--- src/rtl/sp1_hmem_copier_pkg.sv ---
// Shared constants and state encoding for the heap block-move engine.
// Imported by the copier FSM and its address generator.
package sp1_hmem_copier_pkg;

  localparam int SP1_WORD_WIDTH = 32;
  localparam int SP1_HEAP_BYTES = 4096;
  localparam int SP1_HMCP_AW    = $clog2(SP1_HEAP_BYTES);
  localparam int SP1_HMCP_LW    = 10;

  localparam logic SP1_HMCP_MODE_COPY = 1'b0;
  localparam logic SP1_HMCP_MODE_FILL = 1'b1;

  typedef enum logic [2:0] {
    SP1_HMCP_ST_IDLE = 3'd0,
    SP1_HMCP_ST_CHK  = 3'd1,
    SP1_HMCP_ST_RD   = 3'd2,
    SP1_HMCP_ST_WR   = 3'd3,
    SP1_HMCP_ST_FILL = 3'd4,
    SP1_HMCP_ST_FIN  = 3'd5
  } sp1_hmcp_state_e;

endpackage

--- src/rtl/sp1_hmem_copier_adrgen.sv ---
// Source/destination pair pointers and remaining-pair count for the copier.
// Loaded with the command, stepped by one 8-byte pair per write cycle.
module sp1_hmem_adrgen
  import sp1_hmem_copier_pkg::*;
#(
  parameter int AW = SP1_HMCP_AW,
  parameter int LW = SP1_HMCP_LW
) (
  input  logic          clk,
  input  logic          rst_n,
  input  logic          load,
  input  logic          step,
  input  logic [AW-1:0] sp_init,
  input  logic [AW-1:0] dp_init,
  input  logic [LW-1:0] len_init,
  output logic [AW-1:0] sp,
  output logic [AW-1:0] dp,
  output logic          last
);

  logic [LW-1:0] rem;

  // The range check upstream guarantees neither pointer wraps past the heap end.
  always_ff @(posedge clk or negedge rst_n) begin
    if (!rst_n) begin
      sp  <= '0;
      dp  <= '0;
      rem <= '0;
    end else if (load) begin
      sp  <= sp_init;
      dp  <= dp_init;
      rem <= len_init;
    end else if (step) begin
      sp  <= sp + AW'(8);
      dp  <= dp + AW'(8);
      rem <= rem - LW'(1);
    end
  end

  assign last = (rem == LW'(1));

endmodule

--- src/rtl/sp1_hmem_copier.sv ---
// Heap block-move engine: copies or fills runs of 8-byte word pairs across the
// even/odd banks of the dual heap RAM, owning both RAM ports while busy.
module sp1_hmem_copier
  import sp1_hmem_copier_pkg::*;
#(
  parameter int DW = SP1_WORD_WIDTH,
  parameter int AW = SP1_HMCP_AW,
  parameter int LW = SP1_HMCP_LW
) (
  input  logic          clk,
  input  logic          rst_n,
  input  logic          start,
  input  logic          abort,
  input  logic          mode,
  input  logic [DW-1:0] src,
  input  logic [DW-1:0] dst,
  input  logic [LW-1:0] len,
  input  logic [DW-1:0] fill_dt,
  output logic          busy,
  output logic          done,
  output logic          err,
  output logic          cs_ev,
  output logic          cs_od,
  output logic          we_ev,
  output logic          we_od,
  output logic [DW-1:0] adrs_ev,
  output logic [DW-1:0] adrs_od,
  output logic [DW-1:0] wr_dt_ev,
  output logic [DW-1:0] wr_dt_od,
  input  logic [DW-1:0] rd_dt_ev,
  input  logic [DW-1:0] rd_dt_od
);

  localparam int CW = AW + LW + 4;
  localparam logic [CW-1:0] HEAP_END = CW'(SP1_HEAP_BYTES);

  sp1_hmcp_state_e state, state_nxt;

  logic          cmd_mode;
  logic [DW-1:0] cmd_src;
  logic [DW-1:0] cmd_dst;
  logic [DW-1:0] cmd_fill;
  logic [LW-1:0] cmd_len;
  logic          err_q;

  logic [AW-1:0] sp;
  logic [AW-1:0] dp;
  logic          last;
  logic          load;
  logic          step;

  logic [CW-1:0] src_end;
  logic [CW-1:0] dst_end;
  logic          dst_bad;
  logic          src_bad;
  logic          reject;

  assign load = (state == SP1_HMCP_ST_IDLE) && start;
  assign step = (state == SP1_HMCP_ST_WR) || (state == SP1_HMCP_ST_FILL);

  sp1_hmem_adrgen #(
    .AW(AW),
    .LW(LW)
  ) u_adrgen (
    .clk      (clk),
    .rst_n    (rst_n),
    .load     (load),
    .step     (step),
    .sp_init  (src[AW-1:0]),
    .dp_init  (dst[AW-1:0]),
    .len_init (len),
    .sp       (sp),
    .dp       (dp),
    .last     (last)
  );

  // End addresses are computed wide enough that a long run cannot alias back into range.
  assign dst_end = CW'(cmd_dst[AW-1:0]) + (CW'(cmd_len) << 3);
  assign src_end = CW'(cmd_src[AW-1:0]) + (CW'(cmd_len) << 3);

  assign dst_bad = (cmd_dst[2:0] != 3'b000) || (cmd_dst[DW-1:AW] != '0) ||
                   (dst_end > HEAP_END);
  assign src_bad = (cmd_mode == SP1_HMCP_MODE_COPY) &&
                   ((cmd_src[2:0] != 3'b000) || (cmd_src[DW-1:AW] != '0) ||
                    (src_end > HEAP_END));
  assign reject  = dst_bad || src_bad;

  always_ff @(posedge clk or negedge rst_n) begin
    if (!rst_n) begin
      state <= SP1_HMCP_ST_IDLE;
    end else begin
      state <= state_nxt;
    end
  end

  // Command fields are frozen at the start edge; the verdict is held for the FIN pulse.
  always_ff @(posedge clk or negedge rst_n) begin
    if (!rst_n) begin
      cmd_mode <= SP1_HMCP_MODE_COPY;
      cmd_src  <= '0;
      cmd_dst  <= '0;
      cmd_fill <= '0;
      cmd_len  <= '0;
      err_q    <= 1'b0;
    end else begin
      if (load) begin
        cmd_mode <= mode;
        cmd_src  <= src;
        cmd_dst  <= dst;
        cmd_fill <= fill_dt;
        cmd_len  <= len;
      end
      if (state == SP1_HMCP_ST_CHK) begin
        err_q <= reject;
      end
    end
  end

  always_comb begin
    state_nxt = state;
    busy      = 1'b0;
    done      = 1'b0;
    err       = 1'b0;
    cs_ev     = 1'b0;
    cs_od     = 1'b0;
    we_ev     = 1'b0;
    we_od     = 1'b0;
    adrs_ev   = '0;
    adrs_od   = '0;
    wr_dt_ev  = '0;
    wr_dt_od  = '0;

    case (state)
      SP1_HMCP_ST_IDLE: begin
        if (start) begin
          state_nxt = SP1_HMCP_ST_CHK;
        end
      end

      SP1_HMCP_ST_CHK: begin
        busy = 1'b1;
        if (reject || (cmd_len == '0)) begin
          state_nxt = SP1_HMCP_ST_FIN;
        end else if (cmd_mode == SP1_HMCP_MODE_FILL) begin
          state_nxt = SP1_HMCP_ST_FILL;
        end else begin
          state_nxt = SP1_HMCP_ST_RD;
        end
      end

      SP1_HMCP_ST_RD: begin
        busy      = 1'b1;
        cs_ev     = 1'b1;
        cs_od     = 1'b1;
        adrs_ev   = DW'(sp);
        adrs_od   = DW'(sp + AW'(4));
        state_nxt = abort ? SP1_HMCP_ST_IDLE : SP1_HMCP_ST_WR;
      end

      // Read data returned from the RD cycle flows straight back out as write data.
      SP1_HMCP_ST_WR: begin
        busy     = 1'b1;
        cs_ev    = 1'b1;
        cs_od    = 1'b1;
        we_ev    = 1'b1;
        we_od    = 1'b1;
        adrs_ev  = DW'(dp);
        adrs_od  = DW'(dp + AW'(4));
        wr_dt_ev = rd_dt_ev;
        wr_dt_od = rd_dt_od;
        if (abort) begin
          state_nxt = SP1_HMCP_ST_IDLE;
        end else if (last) begin
          state_nxt = SP1_HMCP_ST_FIN;
        end else begin
          state_nxt = SP1_HMCP_ST_RD;
        end
      end

      SP1_HMCP_ST_FILL: begin
        busy     = 1'b1;
        cs_ev    = 1'b1;
        cs_od    = 1'b1;
        we_ev    = 1'b1;
        we_od    = 1'b1;
        adrs_ev  = DW'(dp);
        adrs_od  = DW'(dp + AW'(4));
        wr_dt_ev = cmd_fill;
        wr_dt_od = cmd_fill;
        if (abort) begin
          state_nxt = SP1_HMCP_ST_IDLE;
        end else if (last) begin
          state_nxt = SP1_HMCP_ST_FIN;
        end
      end

      SP1_HMCP_ST_FIN: begin
        busy      = 1'b1;
        done      = 1'b1;
        err       = err_q;
        state_nxt = SP1_HMCP_ST_IDLE;
      end

      default: begin
        state_nxt = SP1_HMCP_ST_IDLE;
      end
    endcase
  end

endmodule

--- config.mk ---
export PLATFORM = asap7
export DESIGN_NAME = sp1_hmem_copier
export DESIGN_NICKNAME = d
export VERILOG_FILES = /design/src/rtl/sp1_hmem_copier_pkg.sv /design/src/rtl/sp1_hmem_copier_adrgen.sv /design/src/rtl/sp1_hmem_copier.sv
export SDC_FILE = /design/constraint.sdc
export NUM_CORES = 1
export LEC_CHECK = 0
export ABC_CLOCK_PERIOD_IN_PS = 410
export CORE_ASPECT_RATIO = 0.6
export CORE_MARGIN = 1.5
export CORE_UTILIZATION = 45
export CORNER = BC
export DETAILED_ROUTE_END_ITERATION = 8
export DONT_BUFFER_PORTS = 1
export PLACE_DENSITY_LB_ADDON = 0.25
export SYNTH_ARGS = -nofsm -noshare
export SYNTH_HDL_FRONTEND = slang
export SYNTH_SLANG_ARGS = --single-unit
--- constraint.sdc ---
# times in ps, capacitances in fF
create_clock -name clk -period 410 [get_ports clk]
set_input_delay 41 -clock clk [delete_from_list [all_inputs] [get_ports clk]]
set_output_delay 41 -clock clk [all_outputs]
set_load 2 [all_outputs]
==> results of run 1 <==
## placed cells by master, fill, tap and decap left out, types with 17 or more instances in the layout
| master | netlist | routed |
|---|---|---|
| DFFASRHQNx1 | 145 | 145 |
| NOR2x1 | 137 | 137 |
| INVx1 | 20 | 20 |
| TIEHIx1 | 1 | 145 |
| XOR2x2 | 20 | 20 |
| OR3x1 | 24 | 24 |
| OR2x2 | 17 | 17 |
| BUFx2 | 104 | 220 |
| XNOR2x2 | 21 | 21 |
| AND4x1 | 17 | 17 |
| NAND2x1 | 37 | 37 |
| AND2x2 | 18 | 17 |
| TIELOx1 | 1 | 39 |
| AO21x1 | 208 | 208 |
| OAI21x1 | 23 | 23 |
| AND3x1 | 45 | 45 |
## flip-flops by register name, indices dropped and copies added (netlist names), 3 cells and up
register	count
u_adrgen.rem	10
cmd_fill	32
u_adrgen.sp	12
cmd_src	32
state	3
u_adrgen.dp	12
cmd_len	10
cmd_dst	32
## kinds of logic after synthesis
logic type / synth area share
compound gates: 0.2328
other cells: 0.0006543
xor+xnor: 0.05573
simple gates: 0.2180
buf+inv: 0.07481
fa+ha+maj: 0.006870
flops: 0.4111
## final timing paths
kind                                         to  cells after the start       start  slack, ps
worst max-delay path                adrs_od[11]                      8    state[1]         17
worst min-delay path                cmd_src[14]                      2       rst_n         -3
worst max register to register  u_adrgen.rem[5]                      9    state[1]         64
worst min register to register       cmd_src[2]                      1  cmd_src[2]         38
max in group asynchronous          cmd_fill[20]                      2       rst_n        295
min in group clk                    cmd_dst[31]                      3     dst[31]          5
## worst max-delay path: stages (launching register included)
cell and delay [ps]:
DFFASRHQNx1 65, INVx1 55, AND2x2 27, AOI221x1 29, NAND2x1 37, NOR3x1 23, NAND2x1 13, XNOR2x2 26
AND2x2 16
## power by group through the flow
| stage | Clock (mW) | Sequential, mW | Combinational, mW |
|---|---|---|---|
| final | 0.713 | 1.29 | 1.95 |
| after global routing | 0.740 | 1.31 | 2.04 |
| after CTS | 0.722 | 1.28 | 1.94 |
| after floorplan | 0 | 1.12 | 1.75 |
| after detailed placement | 0 | 1.29 | 1.69 |
| after global placement | 0 | 1.29 | 1.68 |
## area by class of cell
cell class,count,area (sq um),share of cell area
multi-input combinational,674,68.70,0.4287
sequential,145,54.97,0.3430
timing repair buffer,233,17.45,0.1089
tie,184,8.048,0.05022
clock buffer,23,6.430,0.04012
tap,98,2.858,0.01783
inverter,22,0.9914,0.006187
clock inverter,9,0.8019,0.005004
## metrics by stage
| step | setup slack [ps] | hold WS (ps) | cells | utilization |
|---|---|---|---|---|
| after detailed placement | 74.03 | 32.01 | 1136 | 0.4662 |
| final | 16.69 | -2.660 | 1388 | 0.5458 |
| after global routing | 6.813 | 2.289 | 1388 | 0.5458 |
| after global placement | 78.45 | 32.98 | 1136 | 0.4662 |
| after CTS | 18.31 | 0.4848 | 1387 | 0.5455 |
| after floorplan | 129.5 | 24.10 | 1141 | - |
## per-layer routing
layer	GRT usage	wire (microns)
M2	0.2385	1312
M3	0.1678	1412
M4	0.04018	434
M5	0.02915	196
M6	0	3
M7	0	0
==> metrics.txt, run 1 <==
setup TNS 0 ps; ratio of cells with drive above 1 in the final layout 0.3023; Yosys reg bits about 150; Finish-stage setup viols 0; total clock sinks 145; total gr overflow 0; Die Area a little over 400 sq um; largest net degree at the start of global routing approximately 150; Clock Latency Late Sink between 60 and 70 ps; CTS tree built; row count slightly below 50; Initial Util 0.4553; post-synthesis instance total ~960; HPWL Detailed about 2500 microns; crit start category flip-flop; Tot Pwr just under 4 mW; combinational share of power 0.494; hold_buf cts ~220; Fin Hold WS -2.660 ps; Critical Path AT approximately 350 ps; status complete, but fails checks; actual slew at the worst max-slew pin between 300 and 400 ps; H-tree depth 4; clk slew on worst S/H paths 11 ps; worst min path class in -> async; Max Root-Sink Buffers 2; leakage 82.17 nW; first-pass GRT wire length ~5100 microns; predominant post-synthesis flop cell DFFASRHQNx1; Final Cycle Share 0.9593; IO Pins 310; top-area cell type share of the netlist area 0.4111; max-cap violation count 0; Net Sw Frac 0.3829; GR Util All Layers 0.09629; PwrDens roughly 25000 nW/um^2; final wirelength approximately 3400 microns; DRC violations left 0; ys async rst share 1.000; Int Pwr roughly 2.4 mW; via density per instance roughly 7.4; width of the die between 20 and 30 microns; final hold violation count 2; CP endpoint kind primary output; register area share after synthesis 0.4111; Synth cell types between 40 and 50; unrepaired setup endpoints after global routing no; Die Y-Extent between 15 and 20 microns; Placer Congestion a little under 0.6; final non-filler cell area about 160 sq um; IO Port Bufs 0; CTS Buf Count 17; failing checks hold timing, slew limit; number of fill cells in the layout about 1500; top cells by area, synth DFFASRHQNx1 41%, AO21x1 14%, NOR2x1 9.0%; clock power share 0.180; max_slew headroom -0.07305; CTS Root Cell BUFx8; Pins Over Slew Limit 32; vias post-DR approximately 10000; remaining antenna violation count 0; mapped cell area around 130 sq um; Switching Power 1.515 mW; TritonRoute pass-1 iters 4; critical path data required time about 370 ps; Crit Path Class reg -> out; top cells by count, synth 208 x AO21x1, 145 x DFFASRHQNx1, 137 x NOR2x1; post-DR wirelength/cell about 2.4 microns; Nets ~1500; Flop pwr share 0.326; post-synthesis area per instance approximately 0.14 sq um; Post-DP Area ~140 sq um; Antenna Cells 0; core area roughly 290 sq um; initial DRC count 297; top-count cell post-synth AO21x1; Tmin final between 300 and 400 ps; peak fanout along the critical path 16; f_max ~2500 MHz; vias in the first global route ~9400; Yosys warnings 1; Yosys top cell by area DFFASRHQNx1; Peak VDD IR a little under 0.007 V; P&R area growth vs syn 19.86%; clk_skew 5.102 ps; post-CTS setup buffers 0
(Power assumes the default switching activity.)
==> inputs of run 2 (changes only) <==
--- a/config.mk
+++ b/config.mk
@@ -6,7 +6,6 @@
 export NUM_CORES = 1
 export LEC_CHECK = 0
 export ABC_CLOCK_PERIOD_IN_PS = 410
-export CORE_ASPECT_RATIO = 0.6
 export CORE_MARGIN = 1.5
 export CORE_UTILIZATION = 45
 export CORNER = BC
==> metrics.txt, run 2 (synthesized netlist as in run 1, its figures left out) <==
status finished clean; vias in the first global route 9387 (-0.18%); Post-DP Area 137.6 sq um (+0.55%); CTS tree built; CP endpoint kind primary output; total clock sinks 145 (unchanged); vias post-DR 10360 (+1.1%); IO Port Bufs 0 (unchanged); row count 63 (+29%); commonest non-fill, non-tap cells in the layout 281 x BUFx2, 208 x AO21x1, 145 x DFFASRHQNx1, 145 x TIEHIx1, 137 x NOR2x1; P&R area growth vs syn 22.18%; Peak VDD IR 0.006030 V (-11%); clk_skew 6.512 ps (+1.411 ps); H-tree depth 4 (unchanged); actual slew at the worst max-slew pin 250.6 ps (-92.76 ps); largest net degree at the start of global routing 146 (unchanged); TritonRoute pass-1 iters 4 (unchanged); DRC violations left 0 (unchanged); max_slew headroom 0.2168 (+0.2899); PwrDens 23100 nW/um^2 (-6.5%); Finish-stage setup viols 0 (unchanged); Tmin final 392.4 ps (-0.9554 ps); max-cap violation count 0 (unchanged); ratio of cells with drive above 1 in the final layout 0.3318 (+0.02952); post-CTS setup buffers 0 (unchanged); Nets 1509 (+3.9%); Final Util 0.5592 (+0.01349); Die Y-Extent 20.24 microns (+24%); peak fanout along the critical path 16 (unchanged); Antenna Cells 0 (unchanged); Crit Path Class reg -> out; Final Cycle Share 0.9570 (-0.002330); clk slew on worst S/H paths 11 ps (about the same); Initial Util 0.4577 (+0.002387); final hold violation count 0 (-2); Critical Path AT 351 ps (about the same); worst min path class in -> async; f_max 2549 MHz (+0.24%); Die Area 409.5 sq um (-0.82%); initial DRC count 304 (+2.4%); remaining antenna violation count 0 (unchanged); first-pass GRT wire length 4974 microns (-1.7%); HPWL Detailed 2362 microns (-3.8%); core area 292.1 sq um (-0.52%); post-DR wirelength/cell 2.270 microns (-6.2%); unrepaired setup endpoints after global routing no; CTS Root Cell BUFx4; hold_buf cts 240 (+9.6%); critical path data required time 369 ps (about the same); Clock Latency Late Sink 66 ps (+6 ps); commonest non-fill, non-tap cell in the layout BUFx2; final non-filler cell area 163.4 sq um (+1.9%); width of the die 20.24 microns (-20%); Fin Hold WS 1.623 ps (+4.283 ps); Pins Over Slew Limit 0 (-100%); crit start category flip-flop; via density per instance 7.030 (-4.8%); number of fill cells in the layout 1530 (-0.39%); final wirelength 3343 microns (-0.51%); Placer Congestion 0.5593 (-5.3%); Max Root-Sink Buffers 2 (unchanged); CTS Buf Count 17 (unchanged); total gr overflow 0 (unchanged); GR Util All Layers 0.09463 (-0.001662); setup TNS 0 ps (unchanged); Largest regs cmd_dst (32), cmd_fill (32), cmd_src (32); IO Pins 310 (unchanged); leakage 82.52 nW (+0.43%)
==> run 2: layout make-up <==
cell class / instances / area [sq um] / share of cell area
Tie cell: 184 / 8.048 / 0.04927
Clock buffer: 26 / 4.753 / 0.02910
Tap cell: 126 / 3.674 / 0.02249
Inverter: 22 / 0.9914 / 0.006069
Multi-Input combinational cell: 674 / 68.70 / 0.4206
Clock inverter: 6 / 0.5249 / 0.003213
Timing Repair Buffer: 290 / 21.70 / 0.1328
Sequential cell: 145 / 54.97 / 0.3365
==> run 2: stage by stage <==
stage	setup slack, ps	total power [mW]	std cells
3_5_place_dp	69.72	2.960	1162
4_1_cts	16.20	3.759	1434
6_report	17.64	3.773	1473
2_1_floorplan	129.5	2.879	1141
3_3_place_gp	72.97	2.950	1162
5_1_grt	1.215	3.904	1473
==> run 2: critical path, cell delays in order (launching register included) <==
cell and delay (ps):
DFFASRHQNx1 65, INVx1 55, AND2x2 27, AOI221x1 28
NAND2x1 35, NOR3x1 22, NAND2x1 13, XNOR2x2 26
AND2x2 16
==> run 2: power by group <==
group / leakage [nW] / total (mW) / internal, mW / switching [mW]
logic: 61.1 / 1.96 / 1.09 / 0.875
registers: 16.6 / 1.27 / 0.906 / 0.366
clock network: 4.79 / 0.540 / 0.325 / 0.215
==> run 2: metal layers <==
| layer | track usage | up-vias | wire [microns] |
|---|---|---|---|
| M6 | 0 | 0 | 0 |
| M7 | 0 | - | 0 |
| M2 | 0.2140 | 5503 | 1168 |
| M3 | 0.1818 | 817 | 1538 |
| M1 | - | 3830 | - |
| M4 | 0.03427 | 205 | 419 |
| M5 | 0.03544 | 0 | 217 |
==> run 2: worst paths after layout <==
kind / startpoint / endpoint / slack (ps) / cells past startpoint
worst max-delay path: state[1] / adrs_od[11] / 18 / 8
worst min register to register: cmd_dst[0] / cmd_dst[0] / 38 / 1
worst max register to register: state[1] / u_adrgen.rem[5] / 61 / 9
worst min-delay path: rst_n / cmd_fill[4] / 2 / 2
max in group asynchronous: rst_n / u_adrgen.dp[4] / 325 / 2
min in group clk: dst[21] / cmd_dst[21] / 3 / 3
==> inputs of run 3 (changes only) <==
==> constraint.sdc (replaced) <==
# times in ps, capacitances in fF
create_clock -name clk -period 410 [get_ports clk]
set_input_delay 61.5 -clock clk [delete_from_list [all_inputs] [get_ports clk]]
set_output_delay 61.5 -clock clk [all_outputs]
set_load 2 [all_outputs]
==> metrics.txt, run 3 (synthesized netlist as in run 1, its figures left out) <==
routed length on M2 1165 microns (-0.26%); commonest non-fill, non-tap cells in the layout 208 x AO21x1, 145 x DFFASRHQNx1, 145 x TIEHIx1; commonest non-fill, non-tap cell in the layout AO21x1; CTS Root Cell BUFx4; clk_skew 4.449 ps (-2.063 ps); Final Cycle Share 0.9532 (-0.003750); vias in the first global route 8564 (-8.8%); Post-Place Cells 1160 (-0.17%); Pins Over Slew Limit 0 (unchanged); Tot Pwr 3.545 mW (-6.1%); P&R area growth vs syn 12.41%; CP endpoint kind primary output; hold path depth 2; max-cap violation count 0 (unchanged); IO Port Bufs 0 (unchanged); Initial Util 0.4577 (unchanged); width of the die 20.24 microns (unchanged); total gr overflow 0 (unchanged); status finished clean; vias post-DR 9393 (-9.3%); setup TNS 0 ps (unchanged); Final Util 0.5145 (-0.04472); Largest regs cmd_dst (32), cmd_fill (32), cmd_src (32); critical path data required time 349 ps (-21 ps); post-DR wirelength/cell 2.432 microns (+7.2%); Post-Layout Cell Count 1291 (-12%); H-tree depth 4 (unchanged); final hold violation count 0 (unchanged); first-pass GRT wire length 4688 microns (-5.7%); Fin Hold WS 3.337 ps (+1.714 ps); hold endpoint u_adrgen.dp[1]; Tmin final 390.8 ps (-1.537 ps); via density per instance 7.276 (+3.5%); Critical Path AT 329 ps (-22 ps); RR Endpoint u_adrgen.rem[5]; max_slew headroom 0.1703 (-0.04651); Crit Path Class reg -> out; largest net degree at the start of global routing 146 (unchanged); worst reg2reg setup slack 84 ps (+24 ps); leakage 74.68 nW (-9.5%); Die Area 409.5 sq um (unchanged); PwrDens 23580 nW/um^2 (+2.1%); row count 63 (unchanged); IO Pins 310 (unchanged); ratio of cells with drive above 1 in the final layout 0.2292 (-0.1027); CTS tree built; Antenna Cells 0 (unchanged); M3 routed WL 1377 microns (-10%); Reg-to-Reg Start state[1]; Nets 1327 (-12%); Max Root-Sink Buffers 2 (unchanged); DRC violations left 0 (unchanged); Hold Path Origin dst[1]; CP Launch Point state[1]; core area 292.1 sq um (unchanged); R2R depth 9 (unchanged); TritonRoute pass-1 iters 4 (unchanged); final wirelength 3140 microns (-6.1%); unrepaired setup endpoints after global routing no; total clock sinks 145 (unchanged); number of fill cells in the layout 1560 (+2.0%); f_max 2559 MHz (+0.39%); Placer Congestion 0.5618 (+0.45%); Finish-stage setup viols 0 (unchanged); clk slew on worst S/H paths 11 ps (about the same); Die Y-Extent 20.24 microns (unchanged); Clock Latency Late Sink 64 ps (-2 ps); GR Util All Layers 0.08990 (-0.004729); routed length on M4 359 microns (-14%); CTS Buf Count 17 (unchanged); actual slew at the worst max-slew pin 265.5 ps (+14.88 ps); initial DRC count 193 (-37%); peak fanout along the critical path 16 (unchanged); remaining antenna violation count 0 (unchanged); worst min path class in -> reg; crit start category flip-flop; DR top layer M5; HPWL Detailed 2363 microns (about the same); Peak VDD IR 0.005953 V (-1.3%)
## run 3: cell count changes in the layout (fill, tap and decap cells not counted), moves of 2 or more
| cell | before | now |
|---|---|---|
| BUFx2 | 281 | 96 |
| BUFx3 | 6 | 9 |
| BUFx6f | 5 | 3 |
| INVx3 | 2 | 5 |
## run 3: per-layer routing
layer,up-vias,global-route usage
M1,3463,-
M2,5060,0.2049
M3,672,0.1645
M4,198,0.03541
M5,0,0.03987
M6,0,0
M7,-,0
## run 3: layout make-up
class / instances / area, sq um / share of cell area
Multi-Input combinational cell: 674 / 68.76 / 0.4575
Tap cell: 126 / 3.674 / 0.02445
Clock buffer: 26 / 5.016 / 0.03337
Timing Repair Buffer: 108 / 8.325 / 0.05539
Inverter: 22 / 1.021 / 0.006791
Clock inverter: 6 / 0.4811 / 0.003201
Tie cell: 184 / 8.048 / 0.05355
Sequential cell: 145 / 54.97 / 0.3657
## run 3: stage by stage
step	worst slack [ps]	area [sq um]
2_1_floorplan	109.0	141.7
3_3_place_gp	60.13	137.3
3_5_place_dp	55.51	137.3
4_1_cts	10.21	149.5
5_1_grt	2.035	150.3
6_report	19.18	150.3
## run 3: where the power goes
group / internal, mW / total (mW) / switching (mW)
logic: 0.906 / 1.72 / 0.816
registers: 0.906 / 1.27 / 0.360
clock network: 0.344 / 0.556 / 0.212
total: 2.16 / 3.54 / 1.39
## run 3: how the worst max path moves through the flow
stage	end	slack (ps)	cells past startpoint
2_1_floorplan	adrs_od[11]	109	9
6_report	adrs_od[11]	19	8
3_5_place_dp	adrs_od[11]	56	8
4_1_cts	adrs_od[11]	10	8
3_3_place_gp	adrs_od[11]	60	8
5_1_grt	adrs_od[11]	2	8
## run 3: repair_timing
action	4_1_cts	5_1_grt
pin swaps	0	0
hold buffers	91	5
endpoints found under the hold margin	247	7
setup buffers	0	3
setup endpoints to repair	2	1
## run 3: critical path: stages, from the launching register on
cell,delay [ps]
DFFASRHQNx1,69
INVx3,32
AND2x2,23
AOI221x1,28
NAND2x1,35
NOR3x1,22
NAND2x1,13
XNOR2x2,26
AND2x2,16
